`config.mk`:
```
export PLATFORM = ihp-sg13g2
export DESIGN_NAME = vga_pixel_out
export DESIGN_NICKNAME = d
export VERILOG_FILES = /design/src/rtl/vga_timing_pkg.sv /design/src/rtl/vga_pixel_out_sync_counter.sv /design/src/rtl/vga_pixel_out.sv
export SDC_FILE = /design/constraint.sdc
export NUM_CORES = 1
export LEC_CHECK = 0
export BUFFER_PORTS_ARGS = -buffer_cell sg13g2_buf_1
export CORE_AREA = 20 20 155 158
export DETAILED_ROUTE_END_ITERATION = 16
export DIE_AREA = 0 0 175 178
export HOLD_SLACK_MARGIN = 0.06
export PLACE_DENSITY = 0.77
export SYNTH_ARGS = -nofsm -noshare
export SYNTH_HDL_FRONTEND = slang
export SYNTH_SLANG_ARGS = --single-unit
```
`constraint.sdc`:
```
create_clock -name clk -period 3.57 [get_ports clk]
set_clock_uncertainty 0.2 [all_clocks]
set_input_delay 0.357 -clock clk [delete_from_list [all_inputs] [get_ports clk]]
set_output_delay 0.357 -clock clk [all_outputs]
set_load 0.005 [all_outputs]
```
`src/rtl/vga_timing_pkg.sv`:
```
// rtl/vga_timing_pkg.sv - VGA 640x480@60 timing constants, fade FSM type and colour helpers
package vga_timing_pkg;

    localparam int H_ACTIVE    = 640;
    localparam int H_FP        = 16;
    localparam int H_SYNC      = 96;
    localparam int H_BP        = 48;
    localparam int H_TOTAL     = H_ACTIVE + H_FP + H_SYNC + H_BP;
    localparam int HS_START    = H_ACTIVE + H_FP;
    localparam int HS_END      = HS_START + H_SYNC;

    localparam int V_ACTIVE    = 480;
    localparam int V_FP        = 10;
    localparam int V_SYNC      = 2;
    localparam int V_BP        = 33;
    localparam int V_TOTAL     = V_ACTIVE + V_FP + V_SYNC + V_BP;
    localparam int VS_START    = V_ACTIVE + V_FP;
    localparam int VS_END      = VS_START + V_SYNC;

    localparam int PIPE_DLY    = 2;
    localparam int HOLD_FRAMES = 30;
    localparam int FADE_MAX    = 8;
    localparam int LEVEL_W     = 4;
    localparam int COORD_W     = 11;

    typedef enum logic [1:0] {
        FADE_IDLE,
        FADE_OUT,
        FADE_HOLD,
        FADE_IN
    } fade_state_t;

    typedef struct packed {
        logic [7:0] r;
        logic [7:0] g;
        logic [7:0] b;
    } rgb888_t;

    typedef struct packed {
        logic active;
        logic hs_n;
        logic vs_n;
    } video_ctl_t;

    localparam video_ctl_t CTL_INACTIVE = '{active: 1'b0, hs_n: 1'b1, vs_n: 1'b1};

    // Bit replication keeps full-scale codes at 0xFF and zero at 0x00.
    function automatic rgb888_t expand_rgb332(input logic [7:0] c);
        rgb888_t x;
        x.r = {c[7:5], c[7:5], c[7:6]};
        x.g = {c[4:2], c[4:2], c[4:3]};
        x.b = {c[1:0], c[1:0], c[1:0], c[1:0]};
        return x;
    endfunction

    function automatic logic [7:0] fade_scale(input logic [7:0] c, input logic [LEVEL_W-1:0] level);
        logic [10:0] prod;
        logic [3:0]  gain;
        gain = 4'(FADE_MAX) - level;
        prod = 11'(c) * 11'(gain);
        return prod[10:3];
    endfunction

endpackage

```
`src/rtl/vga_pixel_out_sync_counter.sv`:
```
// rtl/vga_pixel_out_sync_counter.sv - horizontal/vertical counters and raw sync/active timing
module vga_sync_counter
    import vga_timing_pkg::*;
#(
    parameter int H_ACT    = H_ACTIVE,
    parameter int H_FRONT  = H_FP,
    parameter int H_SYNC_W = H_SYNC,
    parameter int H_BACK   = H_BP,
    parameter int V_ACT    = V_ACTIVE,
    parameter int V_FRONT  = V_FP,
    parameter int V_SYNC_W = V_SYNC,
    parameter int V_BACK   = V_BP
) (
    input  logic               clk,
    input  logic               reset,
    output logic [COORD_W-1:0] pixel_x_o,
    output logic [COORD_W-1:0] pixel_y_o,
    output logic               sof_o,
    output logic               active_o,
    output logic               hs_n_o,
    output logic               vs_n_o
);

    localparam int HT  = H_ACT + H_FRONT + H_SYNC_W + H_BACK;
    localparam int VT  = V_ACT + V_FRONT + V_SYNC_W + V_BACK;
    localparam int HSS = H_ACT + H_FRONT;
    localparam int HSE = HSS + H_SYNC_W;
    localparam int VSS = V_ACT + V_FRONT;
    localparam int VSE = VSS + V_SYNC_W;

    logic [COORD_W-1:0] h_q, h_d;
    logic [COORD_W-1:0] v_q, v_d;

    always_comb begin
        h_d = h_q + COORD_W'(1);
        v_d = v_q;
        if (h_q == COORD_W'(HT - 1)) begin
            h_d = '0;
            v_d = (v_q == COORD_W'(VT - 1)) ? '0 : v_q + COORD_W'(1);
        end
    end

    always_ff @(posedge clk or posedge reset) begin
        if (reset) begin
            h_q <= '0;
            v_q <= '0;
        end else begin
            h_q <= h_d;
            v_q <= v_d;
        end
    end

    assign pixel_x_o = h_q;
    assign pixel_y_o = v_q;
    assign sof_o     = (h_q == '0) && (v_q == '0);
    assign active_o  = (h_q < COORD_W'(H_ACT)) && (v_q < COORD_W'(V_ACT));
    assign hs_n_o    = !((h_q >= COORD_W'(HSS)) && (h_q < COORD_W'(HSE)));
    assign vs_n_o    = !((v_q >= COORD_W'(VSS)) && (v_q < COORD_W'(VSE)));

endmodule

```
`src/rtl/vga_pixel_out.sv`:
```
// rtl/vga_pixel_out.sv - VGA output stage: sync alignment, RGB332 expansion and frame-stepped fade
module vga_pixel_out
    import vga_timing_pkg::*;
#(
    parameter int H_ACT       = H_ACTIVE,
    parameter int H_FRONT     = H_FP,
    parameter int H_SYNC_W    = H_SYNC,
    parameter int H_BACK      = H_BP,
    parameter int V_ACT       = V_ACTIVE,
    parameter int V_FRONT     = V_FP,
    parameter int V_SYNC_W    = V_SYNC,
    parameter int V_BACK      = V_BP,
    parameter int PIPE_STAGES = PIPE_DLY,
    parameter int HOLD_N      = HOLD_FRAMES
) (
    input  logic        clk,
    input  logic        reset,
    input  logic [7:0]  RGBIn,
    input  logic        fade_req,
    output logic [10:0] pixelX,
    output logic [10:0] pixelY,
    output logic        startOfFrame,
    output logic [7:0]  red,
    output logic [7:0]  green,
    output logic [7:0]  blue,
    output logic        h_sync,
    output logic        v_sync,
    output logic        blank_n,
    output logic        fade_busy,
    output logic        fade_black
);

    localparam int HOLD_W = $clog2(HOLD_N + 1);

    logic       sof;
    logic       active_raw;
    logic       hs_raw_n;
    logic       vs_raw_n;

    vga_sync_counter #(
        .H_ACT    (H_ACT),
        .H_FRONT  (H_FRONT),
        .H_SYNC_W (H_SYNC_W),
        .H_BACK   (H_BACK),
        .V_ACT    (V_ACT),
        .V_FRONT  (V_FRONT),
        .V_SYNC_W (V_SYNC_W),
        .V_BACK   (V_BACK)
    ) u_sync (
        .clk       (clk),
        .reset     (reset),
        .pixel_x_o (pixelX),
        .pixel_y_o (pixelY),
        .sof_o     (sof),
        .active_o  (active_raw),
        .hs_n_o    (hs_raw_n),
        .vs_n_o    (vs_raw_n)
    );

    assign startOfFrame = sof;

    // Timing rides alongside the drawer+mux pipeline so it meets RGBIn for the same pixel.
    video_ctl_t pipe_q [PIPE_STAGES];

    always_ff @(posedge clk or posedge reset) begin
        if (reset) begin
            for (int i = 0; i < PIPE_STAGES; i++) begin
                pipe_q[i] <= CTL_INACTIVE;
            end
        end else begin
            pipe_q[0] <= '{active: active_raw, hs_n: hs_raw_n, vs_n: vs_raw_n};
            for (int i = 1; i < PIPE_STAGES; i++) begin
                pipe_q[i] <= pipe_q[i-1];
            end
        end
    end

    fade_state_t        state_q;
    logic [LEVEL_W-1:0] level_q;
    logic [HOLD_W-1:0]  hold_q;
    logic               black_q;

    // Level only moves on startOfFrame, which falls in blanking, so no frame is split.
    always_ff @(posedge clk or posedge reset) begin
        if (reset) begin
            state_q <= FADE_IDLE;
            level_q <= '0;
            hold_q  <= '0;
            black_q <= 1'b0;
        end else begin
            black_q <= 1'b0;
            case (state_q)
                FADE_IDLE: begin
                    if (fade_req) begin
                        state_q <= FADE_OUT;
                    end
                end
                FADE_OUT: begin
                    if (sof) begin
                        level_q <= level_q + LEVEL_W'(1);
                        if (level_q == LEVEL_W'(FADE_MAX - 1)) begin
                            state_q <= FADE_HOLD;
                            hold_q  <= HOLD_W'(HOLD_N);
                            black_q <= 1'b1;
                        end
                    end
                end
                FADE_HOLD: begin
                    if (sof) begin
                        hold_q <= hold_q - HOLD_W'(1);
                        if (hold_q == HOLD_W'(1)) begin
                            state_q <= FADE_IN;
                        end
                    end
                end
                FADE_IN: begin
                    if (sof) begin
                        level_q <= level_q - LEVEL_W'(1);
                        if (level_q == LEVEL_W'(1)) begin
                            state_q <= FADE_IDLE;
                        end
                    end
                end
                default: state_q <= FADE_IDLE;
            endcase
        end
    end

    assign fade_busy  = (state_q != FADE_IDLE);
    assign fade_black = black_q;

    rgb888_t    exp_c;
    rgb888_t    colour_d, colour_q;
    video_ctl_t ctl_d, ctl_q;

    always_comb begin
        exp_c    = expand_rgb332(RGBIn);
        ctl_d    = pipe_q[PIPE_STAGES-1];
        colour_d = '0;
        if (ctl_d.active) begin
            colour_d.r = fade_scale(exp_c.r, level_q);
            colour_d.g = fade_scale(exp_c.g, level_q);
            colour_d.b = fade_scale(exp_c.b, level_q);
        end
    end

    always_ff @(posedge clk or posedge reset) begin
        if (reset) begin
            colour_q <= '0;
            ctl_q    <= CTL_INACTIVE;
        end else begin
            colour_q <= colour_d;
            ctl_q    <= ctl_d;
        end
    end

    assign red     = colour_q.r;
    assign green   = colour_q.g;
    assign blue    = colour_q.b;
    assign h_sync  = ctl_q.hs_n;
    assign v_sync  = ctl_q.vs_n;
    assign blank_n = ctl_q.active;

endmodule

```
### Word-level counts from Yosys, hierarchy flattened

Cells that the tools add are included.

| cells by class | value |
|---|---|
| $add $sub $neg | 6 |
| multiply operators | 3 |
| divide/modulo/power cells | 0 |
| $lt $le $gt $ge | 6 |
| equal/unequal tests | 15 |
| shift-type cells | 0 |
| mux-type cells | 21 |
| bitwise logic cells | 0 |
| reductions and logical operators | 15 |

Operator list:

| kind | number |
|---|---|
| 8-bit by 4-bit multiplier with 11-bit output | 3 |
| 24-bit 2-to-1 mux | 1 |
| 11-bit by 1-bit adder with 11-bit output (second input constant) | 2 |
| 11-bit by 10-bit == test with 1-bit output (second input constant) | 2 |
| 11-bit logical NOT | 2 |
| 11-bit by 10-bit < comparator with 1-bit output (second input constant) | 2 |
| 11-bit by 9-bit < comparator with 1-bit output (second input constant) | 2 |
| 11-bit 2-to-1 mux | 2 |
| 5-bit 2-to-1 mux | 3 |
| 2-bit 2-to-1 mux | 7 |
| 2-bit inequality test (second input constant) | 7 |
| 11-bit by 10-bit greater-or-equal comparator with 1-bit output (second input constant) | 1 |
| 11-bit by 9-bit greater-or-equal comparator with 1-bit output (second input constant) | 1 |
| 5-bit one-hot mux with 2 select lines | 1 |
| 4-bit 2-to-1 mux | 2 |
| 2-bit one-hot mux with 4 select lines | 1 |
| 4-bit one-hot mux with 2 select lines | 1 |
| 7-bit AND reduction | 1 |
| 2-bit nonzero test | 3 |
| 5-bit by 1-bit == test with 1-bit output (second input constant) | 1 |
| 5-bit by 1-bit subtractor with 5-bit output (second input constant) | 1 |
| 4-bit by 1-bit adder with 4-bit output (second input constant) | 1 |
| 2-bit == test (second input constant) | 2 |
| 4-bit by 1-bit == test with 1-bit output (second input constant) | 1 |
| 10 further kinds | 16 |

| word-level totals | value |
|---|---|
| register bits after elaboration | 67 |
| bits in latches | 0 |
| memory bits (writable) | 0 |
| memory bits (read-only) | 0 |
| bits of input ports | 11 |
| output and inout bits | 52 |
| logic and storage cells | 84 |
| memories | 0 |

### Logic depth before layout (Yosys ltp)

Gate-level depths: netlist of run 1.

| logic depth | value |
|---|---|
| depth in word-level cells | 4 |
| gate-level depth with buffers | 14 |

### Cells and area by module

From an unflattened synthesis of run 1, not the netlist that was laid out.

| second synthesis, totals | value |
|---|---|
| cell total of the unflattened synthesis | 733 |
| area, all modules | 9797.0 µm² |

By module, submodules not included:

| module | times used | cells an instance | area each (µm²) | sequential area each (µm²) |
|---|---|---|---|---|
| vga_pixel_out | 1 | 616 | 7663.3 | 2155.5 |
| vga_sync_counter | 1 | 117 | 2133.7 | 1077.8 |

### Least setup slack after synthesis of run 1

No wires, ideal clock.

| path | value |
|---|---|
| path type | input -> register |
| start point | in RGBIn[6] |
| end point | reg colour_q, in the netlist red[7] |
| arrival | 1.784 ns |
| path slack | 1.455 ns |
| stages | 13 |
| cells stage by stage | buf_2 -> buf_4 -> nand2b_1 -> a21o_1 -> a22oi_1 -> o21ai_1 -> and3_1 -> buf_1 -> a221oi_1 -> nor2_1 -> a22oi_1 -> a21o_1 -> nand4_1 |

RTL lines:

| item | RTL line | text |
|---|---|---|
| from (decl) | vga_pixel_out.sv:18 | `input logic [7:0] RGBIn,` |
| to (signal assigned) | vga_pixel_out.sv:152 | `colour_q <= colour_d;` |
| to (decl) | vga_pixel_out.sv:133 | `rgb888_t colour_d, colour_q;` |

==> results.cfg, run 1 <==
[status]
run_status = finished with violations
failing_checks = fanout limit

[cts]
cts-root-buf = buf_4
cts_inserted_buffers = 17
tritoncts = done
postCtsSetupBuffers = 0
insertion_delay_ps = 330
clock_tree.buffer_depth = 2
clock_sink_count = 66
worst_setup_hold_path_clk_slew_ps = 30
htreeDepth = 4

[critical_path]
cell_type_with_the_highest_occurrence_count_on_the_critical_path = buf_1
cp.required_ps = 3570
setup.worst_path.end_class = flip-flop
r2r_start = level_q[0]
worst_reg2reg_path_depth = 12
cp-start-kind = flip-flop
worst_r2r_endpoint = red[7]
timing.critical_path.cells = buf_1 > buf_1 > buf_1 > buf_1 > a21oi_1 > a221oi_1 > nand2_2 > a221oi_1 > nor2_1 > a22oi_1 > a21o_1 > nand4_1
path_buf_inv = 4
regToRegSetupSlack_ps = 850
arrival_ps = 2720
timing.critical_path.fanout_max = 8
cp_top_family = compound AO/OA/AOI/OAI gates
worstSetupStartpoint = level_q[0]
worstSetupPathType = flip-flop to flip-flop
critPathSlowestCell = a221oi_1
slowest_delay_ps = 330

[sta]
report.final.hold_viol_count = 0
finalSetupTns_ps = 0
grt_setup_unrepaired = false
fin_crit_sh = 0.761
maxSlewHeadroom = 0.816
fmaxAchievable_mhz = 368
drv_fanout = 1
worst_margin_slew_ps = 461
final.hold.worst_slack_ps = 85.9
post-route-worst-setup-slack_ps = 854
finalSetupViolations = 0
slew_viol_final = 0
final.min_clock_period_ps = 2720

[route]
drt_first_iter_violations = 475
drt_wl_total_um = 21300
vias_per_cell = 6.63
post-route-drc-count = 0
drt.antenna.violating_nets = 0
post_drt_wl_per_cell_um = 24.5
via_count = 5764
drt-pass1-iter-count = 4

[finish]
number_of_filler_cells_placed_in_the_layout = 978
antennaDiodeCount = 0
regArea_um2 = 3230
area.growth.synth_to_final_pct = 9.01
final_net_count = 869
final_cell_area_um2 = 11000
share_of_final_layout_standard_cells_stronger_than_drive_strength_1 = 0.0276
multi_input_combinational_cell_area_um2 = 6120

[synth]
post_synthesis_cells = 767
netlist-cell-type-count = 35
synth-warning-count = 1
synthesis.area_per_instance_um2 = 13.2
synth_top_area_cell = dfrbpq_1
yosys-top-cells-area = dfrbpq_1 32%, xnor2_1 6.6%, nor2_1 5.8%
postSynthRegisterBits = 66
netlist.area_leader.share = 0.320
yosysSeqAreaShare = 0.320
synth_nets = 778
synthFlopType = dfrbpq_1
synth.cell_area_um2 = 10100

[die]
coreArea_um2 = 17800
fp.dieW_um = 175
tap-cell-count = 0
floorplan.die_area_um2 = 31200
rows = 35
die_y_um = 178
io_pins = 63
initial_core_util = 0.568

[placement]
place_hpwl_um = 16500
finalWeightedCongestion = 0.531
dp_slack_ps = 817
place_area_um2 = 10500
input_output_buffers = 62

[global_route]
global_route_wire_length_before_repair_um = 34200
grt_util_all_layers = 0.0920
first_global_vias = 5490
grt_start_max_net_pins = 17
grt_overflow = 0
grt_antenna_before_repair = 0

[power_and_ir_drop]
max-vdd-ir-drop_v = 0.00233
power_density_nw_per_um2 = 153
power.total_mw = 1.68
power.static_leakage_nw = 473

[hold_path]
hold_depth = 1
min-delay-start = hold_q[4]
min-delay-path-class = flip-flop to flip-flop
hold_end = hold_q[4]

[run]
max-cap-violations = 0
worst reg2reg max path: stages (launching register included):
cell      delay (ps)
dfrbpq_1         240
buf_1            170
buf_1            170
buf_1            190
buf_1            220
a21oi_1          110
a221oi_1         280
nand2_2          190
a221oi_1         330
nor2_1            90
a22oi_1          160
a21o_1           150
nand4_1           90
power breakdown:
group	internal (mW)	total, mW	switching [mW]
sequential	0.996	0.999	0.00305
combinational	0.0447	0.116	0.0716
clock	0.349	0.567	0.218
sequential cells by signal (all words and copies together) (netlist names), 2 cells and up:
signal and count:
u_sync.pixel_y_o 11, pipe_q 3, blue 7, level_q 4, ctl_d 3, green 8, u_sync.pixel_x_o 11, red 8
hold_q 5, state_q 2
routing by layer:
layer	wire, um	track usage	vias up	share of wire
Metal1	-	-	2891	-
Metal2	11100	0.247	2630	0.52
Metal3	9130	0.134	241	0.43
Metal4	1020	0.00133	2	0.048
Metal5	9	0	-	0.00042
synthesized netlist by cell type, types with 3 or more instances:
cell,number
nand4_1,7
buf_2,15
mux2_1,13
xor2_1,19
or2_1,10
buf_1,40
nand3_1,37
nor2_1,81
nor2b_1,14
buf_8,3
inv_1,24
a221oi_1,21
dfrbpq_1,66
o21ai_1,64
and3_1,11
xnor2_1,46
nor3_1,27
nand2b_1,32
nor4_1,14
a22oi_1,28
and2_1,22
a21oi_1,50
nand2_1,73
a21o_1,27
or3_1,3
buf_4,8
cells in the final DEF (no fill, tap or decap):
master         count
nand3b_1           2
and4_1             1
a21oi_1           50
nor2_2             2
nand3_1           37
nor2b_1           14
nand2_1           73
xnor2_1           46
dlygate4sd3_1      6
nand4_1            7
nand2b_1          32
a221oi_1          21
o21ai_1           64
buf_4              1
nor2_1            81
a21oi_2            1
buf_1            132
and3_1            11
or2_1             10
a21o_1            27
nor3_2             1
nand2_2            1
xor2_1            19
nor4_1            14
inv_1             38
dfrbpq_1          66
nor3_1            27
mux2_1            13
and2_2             1
inv_2              1
a22oi_1           28
or4_1              2
buf_8             16
or3_1              3
and2_1            22
worst max path at each step:
| stage | to | slack, ps | cells after the start |
|---|---|---|---|
| final | red[7] | 850 | 12 |
| after global routing | red[7] | 700 | 12 |
| after CTS | red[6] | 910 | 12 |
| after detailed placement | red[7] | 820 | 13 |
| after global placement | red[7] | 980 | 13 |
| after floorplan | red[7] | 1450 | 13 |
through the flow:
| stage | std cells | util |
|---|---|---|
| 2_1_floorplan | 767 | - |
| 3_3_place_gp | 833 | 0.588 |
| 3_5_place_dp | 833 | 0.588 |
| 4_1_cts | 870 | 0.620 |
| 5_1_grt | 870 | 0.620 |
| 6_report | 870 | 0.620 |
area by class of cell:
type,count,area share
clock inverter,14,0.00692
timing repair buffer,138,0.0959
sequential,66,0.293
clock buffer,17,0.0356
multi-input combinational,610,0.556
inverter,25,0.0125
timing repair:
item | in CTS | in global routing
gates resized for setup | 0 | 0
hold buffers | 6 | 0
endpoints found under the hold margin | 6 | 0
kinds of logic after synthesis:
family / synth area share
multiplexers: 0.0233
AND/OR/NAND/NOR: 0.291
buffers and inverters: 0.0743
XOR/XNOR: 0.0934
AO/OA/AOI/OAI: 0.198
flip-flops: 0.320
No activity file was read; power rests on OpenSTA's default activity.
==> run 2: changes to the inputs <==
--- a/config.mk
+++ b/config.mk
@@ -5,10 +5,11 @@
 export SDC_FILE = /design/constraint.sdc
 export NUM_CORES = 1
 export LEC_CHECK = 0
+export ABC_AREA = 1
 export BUFFER_PORTS_ARGS = -buffer_cell sg13g2_buf_1
-export CORE_AREA = 20 20 155 158
+export CORE_AREA = 20 20 144 147
 export DETAILED_ROUTE_END_ITERATION = 16
-export DIE_AREA = 0 0 175 178
+export DIE_AREA = 0 0 164 167
 export HOLD_SLACK_MARGIN = 0.06
 export PLACE_DENSITY = 0.77
 export SYNTH_ARGS = -nofsm -noshare
==> constraint.sdc (replaced) <==
create_clock -name clk -period 2.4 [get_ports clk]
set_clock_uncertainty 0.2 [all_clocks]
set_input_delay 0.24 -clock clk [delete_from_list [all_inputs] [get_ports clk]]
set_output_delay 0.24 -clock clk [all_outputs]
set_load 0.005 [all_outputs]
==> run 2 against run 1 <==
Against the previous run:
- the flow still finishes with violations (fanout limit)
- cell count decreased by 15%
- via count decreased by 28%
- clock power increased by 49%
- power increased by 44%
- critical path type unchanged
- largest power group unchanged
- highest routed layer is now Metal4
==> results.cfg, run 2 <==
[finish]
area.growth.synth_to_final_pct = 13.9
final_core_utilization = 0.606
final_net_count = 741
multi_input_combinational_cell_area_um2 = 4080
number_of_filler_cells_placed_in_the_layout = 821
share_of_final_layout_standard_cells_stronger_than_drive_strength_1 = 0.0768
regArea_um2 = 3240
antennaDiodeCount = 0
layout.cells.most_common = nand2_1
final_cell_mix = 119 x nand2_1, 109 x inv_1, 85 x buf_1

[power_and_ir_drop]
power.static_leakage_nw = 416
power.total_mw = 2.41
max-vdd-ir-drop_v = 0.00862
power_density_nw_per_um2 = 266

[placement]
input_output_buffers = 62
finalWeightedCongestion = 0.500
place_hpwl_um = 11300

[route]
dr_wl_metal4_um = 481
vias_per_cell = 5.62
via_count = 4167
routed-wl-metal3_um = 6170
drt.antenna.violating_nets = 0
drt-pass1-iter-count = 4
metal2_wire_length_um = 7490
post-route-drc-count = 0
drt_first_iter_violations = 235
drt_wl_total_um = 14100
post_drt_wl_per_cell_um = 19.1

[cts]
insertion_delay_ps = 330
clock_tree.buffer_depth = 2
htreeDepth = 4
cts-root-buf = buf_4
worst_setup_hold_path_clk_slew_ps = 30
tritoncts = done
cts_inserted_buffers = 17
clock_sink_count = 66

[critical_path]
slowest_delay_ps = 250
cp_top_family = simple AND/OR/NAND/NOR gates
timing.critical_path.cells = nor2_2 > nand2_2 > buf_2 > nand2_2 > buf_4 > nor2_2 > nand3_1 > nand2_2 > xnor2_1 > xor2_1 > a21oi_2 > o21ai_1 > nand2_2 > nand3_1 > nand2_2 > nor2_2
arrival_ps = 2250
timing.critical_path.fanout_max = 6
path_buf_inv = 2
setup.worst_path.end_class = flip-flop
cp.required_ps = 2410
cell_type_with_the_highest_occurrence_count_on_the_critical_path = nand2_2
worstSetupPathType = flip-flop to flip-flop
cp-start-kind = flip-flop
critPathSlowestCell = dfrbpq_1

[status]
run_status = finished with violations
failing_checks = fanout limit

[global_route]
grt_antenna_before_repair = 0
grt_util_all_layers = 0.0731
first_global_vias = 4154
grt_start_max_net_pins = 17
global_route_wire_length_before_repair_um = 23900
grt_overflow = 0

[sta]
grt_setup_unrepaired = true
final.hold.worst_slack_ps = 69.4
fmaxAchievable_mhz = 447
report.final.hold_viol_count = 0
worst_margin_slew_ps = 276
finalSetupTns_ps = 0
maxSlewHeadroom = 0.890
finalSetupViolations = 0
fin_crit_sh = 0.932
final.min_clock_period_ps = 2240
drv_fanout = 1
slew_viol_final = 0

[die]
floorplan.die_area_um2 = 27400
rows = 32
initial_core_util = 0.532
coreArea_um2 = 15000
tap-cell-count = 0
io_pins = 63
fp.dieW_um = 164
die_y_um = 167

[run]
max-cap-violations = 0

[synth]
netlist.area_leader.share = 0.406
post_synthesis_cells = 623
netlist-cell-type-count = 27
postSynthRegisterBits = 66
synth.cell_area_um2 = 7970
synth-warning-count = 1
synthFlopType = dfrbpq_1
yosysSeqAreaShare = 0.406
synth_nets = 634
synthesis.area_per_instance_um2 = 12.8
synth_top_area_cell = dfrbpq_1
synth.most_common_cell = nand2_1
yosys-top-cells-area = dfrbpq_1 41%, nand2_1 11%, inv_1 6.5%
synth_common_cells = 121 x nand2_1, 95 x inv_1, 70 x nor2_1

[hold_path]
min-delay-path-class = flip-flop to flip-flop
-- run 2: cell types whose count changed after synthesis, moves of 20 or more --
cell      previous run  this run
and2_1              22         2
inv_1               24        95
a221oi_1            21         0
a22oi_1             28         4
nand2_2              1        23
o21ai_1             64        20
a21o_1              27         2
buf_1               40         2
nand2_1             73       121
-- run 2: area by class of cell --
class / instances / share of cell area
sequential: 66 / 0.356
multi-input combinational: 452 / 0.449
timing repair buffer: 96 / 0.0843
clock buffer: 17 / 0.0431
inverter: 97 / 0.0589
clock inverter: 14 / 0.00839
-- run 2: worst paths after layout --
check,startpoint,endpoint,slack [ps],cells past startpoint
max in group asynchronous,reset,u_sync.pixel_y_o[8],1050,5
worst min-delay path,ctl_d[2],blank_n,70,0
worst min register to register,ctl_d[2],blank_n,70,0
min in group asynchronous,reset,state_q[0],420,3
worst max-delay path,level_q[1],blue[7],160,16
worst max register to register,level_q[1],blue[7],160,16
-- run 2: logic make-up after synthesis --
logic type,Yosys count,synth area share
buffers and inverters,105,0.0838
AO/OA/AOI/OAI,74,0.0867
XOR/XNOR,36,0.0655
flip-flops,66,0.406
AND/OR/NAND/NOR,340,0.354
multiplexers,2,0.00455
-- run 2: per-layer routing --
metal / vias up / GRT usage / share of wire
Metal1: 2253 / - / -
Metal2: 1831 / 0.182 / 0.53
Metal3: 83 / 0.116 / 0.44
Metal4: 0 / 0.00130 / 0.034
Metal5: - / 0 / 0
-- run 2: power breakdown --
| part | internal, mW | switching [mW] |
|---|---|---|
| logic | 0.0387 | 0.0670 |
| registers | 1.46 | 0.00266 |
| clock network | 0.519 | 0.323 |
-- run 2: metrics by stage --
step	worst slack [ps]	std cells	instance area, um2
final	164	742	9080
after global routing	-27.3	742	9080
after CTS	91.3	732	8990
after detailed placement	107	695	8420
after global placement	181	695	8420
after floorplan	384	623	7970
-- run 2: timing repair --
item                                   in CTS  in global routing
setup endpoints to repair                   0                 12
endpoints found under the hold margin       9                  0
resized for setup                           0                  4
hold buffers                                6                  0
setup buffers                               0                 10
==> run 3: changes to the inputs <==
--- a/config.mk
+++ b/config.mk
@@ -7,11 +7,10 @@
 export LEC_CHECK = 0
 export ABC_AREA = 1
 export BUFFER_PORTS_ARGS = -buffer_cell sg13g2_buf_1
-export CORE_AREA = 20 20 144 147
+export CORE_AREA = 20 20 172 175
 export DETAILED_ROUTE_END_ITERATION = 16
-export DIE_AREA = 0 0 164 167
+export DIE_AREA = 0 0 192 195
 export HOLD_SLACK_MARGIN = 0.06
-export PLACE_DENSITY = 0.77
 export SYNTH_ARGS = -nofsm -noshare
 export SYNTH_HDL_FRONTEND = slang
 export SYNTH_SLANG_ARGS = --single-unit
==> constraint.sdc (replaced) <==
create_clock -name clk -period 2.1 [get_ports clk]
set_clock_uncertainty 0.2 [all_clocks]
set_input_delay 0.21 -clock clk [delete_from_list [all_inputs] [get_ports clk]]
set_output_delay 0.21 -clock clk [all_outputs]
set_load 0.005 [all_outputs]
==> run 3 against run 2 <==
Against the previous run:
- the flow still finishes with violations (fanout limit)
- sequential share of layout area is 2.9 points lower
- utilization fell by 17 points
- first-iteration DRC count is 33% lower
- flip-flop and latch count is the same
- power is 42% higher
- design area increased by 9.1%
==> results.cfg, run 3 (synthesis results as in run 2) <==
[sta]
fin_crit_sh = 0.976
grt_setup_unrepaired = true
fmaxAchievable_mhz = 488
slew_viol_final = 0
maxSlewHeadroom = 0.894
final.min_clock_period_ps = 2050
worst_margin_slew_ps = 265
report.final.hold_viol_count = 0
drv_fanout = 1
finalSetupViolations = 0

[die]
rows = 40
fp.dieW_um = 192
die_y_um = 195
initial_core_util = 0.348
floorplan.die_area_um2 = 37400
io_pins = 63
tap-cell-count = 0
coreArea_um2 = 22900

[cts]
tritoncts = done
cts_inserted_buffers = 17
worst_setup_hold_path_clk_slew_ps = 30
htreeDepth = 4
clock_sink_count = 66
insertion_delay_ps = 290
cts-root-buf = buf_8
clock_tree.buffer_depth = 2

[critical_path]
cp-start-kind = flip-flop
cp.required_ps = 2070
regToRegSetupSlack_ps = 50
timing.critical_path.fanout_max = 4
arrival_ps = 2020
setup.worst_path.end_class = flip-flop
worstSetupPathType = flip-flop to flip-flop

[placement]
finalWeightedCongestion = 0.484
numPlacedInstances = 717
place_hpwl_um = 12100
input_output_buffers = 62

[power_and_ir_drop]
max-vdd-ir-drop_v = 0.0103
power.total_mw = 3.43
power_density_nw_per_um2 = 346
power.static_leakage_nw = 850

[finish]
stdcell_count = 783
antennaDiodeCount = 0
final_net_count = 782
share_of_final_layout_standard_cells_stronger_than_drive_strength_1 = 0.130
layout.cells.most_common = buf_1
number_of_filler_cells_placed_in_the_layout = 1526
final_cell_mix = 120 x buf_1, 106 x inv_1, 103 x nand2_1
area.growth.synth_to_final_pct = 24.3
final_core_utilization = 0.432

[route]
drt.antenna.violating_nets = 0
post_drt_wl_per_cell_um = 19.6
drt_first_iter_violations = 158
vias_per_cell = 5.37
post-route-drc-count = 0
drt_wl_total_um = 15400
drt-pass1-iter-count = 4
via_count = 4201

[global_route]
global_route_wire_length_before_repair_um = 23900
grt_overflow = 0
first_global_vias = 4182
grt_start_max_net_pins = 17
grt_util_all_layers = 0.0537
grt_antenna_before_repair = 0

[run]
max-cap-violations = 0

[hold_path]
min-delay-path-class = input port to asynchronous set/reset pin

[status]
run_status = finished with violations
failing_checks = fanout limit
run 3: changes by cell type in the layout (fill, tap and decap cells not counted), sizes merged:
cell | previous run | this run
buf | 107 | 148
run 3: path summary, 6_finish.rpt:
| path | startpoint | endpoint | depth (start not counted) |
|---|---|---|---|
| worst max register to register | level_q[1] | blue[7] | 15 |
| worst min-delay path | reset | state_q[1] | 2 |
| min in group clk | u_sync.pixel_x_o[0] | u_sync.pixel_x_o[0] | 1 |
| worst max-delay path | level_q[1] | blue[7] | 15 |
| max in group asynchronous | reset | green[0] | 4 |
| worst min register to register | u_sync.pixel_x_o[0] | u_sync.pixel_x_o[0] | 1 |
run 3: final cells by class:
class                      count  area (um2)  share of cell area
timing repair buffer         137        1090               0.110
clock buffer                  17         749              0.0756
clock inverter                14        76.2             0.00769
inverter                      97         541              0.0546
multi-input combinational    452        4220               0.425
sequential                    66        3240               0.327
run 3: worst max-delay path, stage by stage (launching register included):
cell and delay [ps]:
dfrbpq_2 190, o21ai_1 140, nand2_2 100, buf_4 100, nor2_2 70, nand3_1 160, nand2_2 70, xnor2_1 140
xor2_1 190, xnor2_1 160, nand2_2 80, o21ai_1 90, nand2_2 100, nand3_1 60, nand2_2 50, nor2_2 40
run 3: timing repair:
item,CTS,global route
gates resized for setup,0,49
endpoints found under the setup margin,0,17
setup buffers,0,29
hold endpoints to repair,6,0
hold buffers,6,0
run 3: where the power goes:
part | total, mW | internal, mW | switching [mW]
clock network | 1.63 | 1.16 | 0.468
registers | 1.68 | 1.68 | 0.00306
logic | 0.128 | 0.0469 | 0.0808
run 3: per-stage QoR:
step / hold WS [ps] / setup TNS [ps] / setup WS [ps] / area (um2)
floorplan: -16.4 / 0 / 84.1 / 7970
global placement: -15.1 / 0 / 37.8 / 8600
detailed placement: -15.8 / 0 / 46.6 / 8600
CTS: 70.8 / 0 / 50.8 / 9520
global route: 99.0 / -361 / -78.6 / 9910
finish: 57.9 / 0 / 49.7 / 9910
run 3: layer usage:
layer   track usage  up-vias  wire [um]
Metal1            -     2329          -
Metal2        0.132     1815       8620
Metal3       0.0871       57       6510
Metal4            0        0        244
Metal5            0        -          0
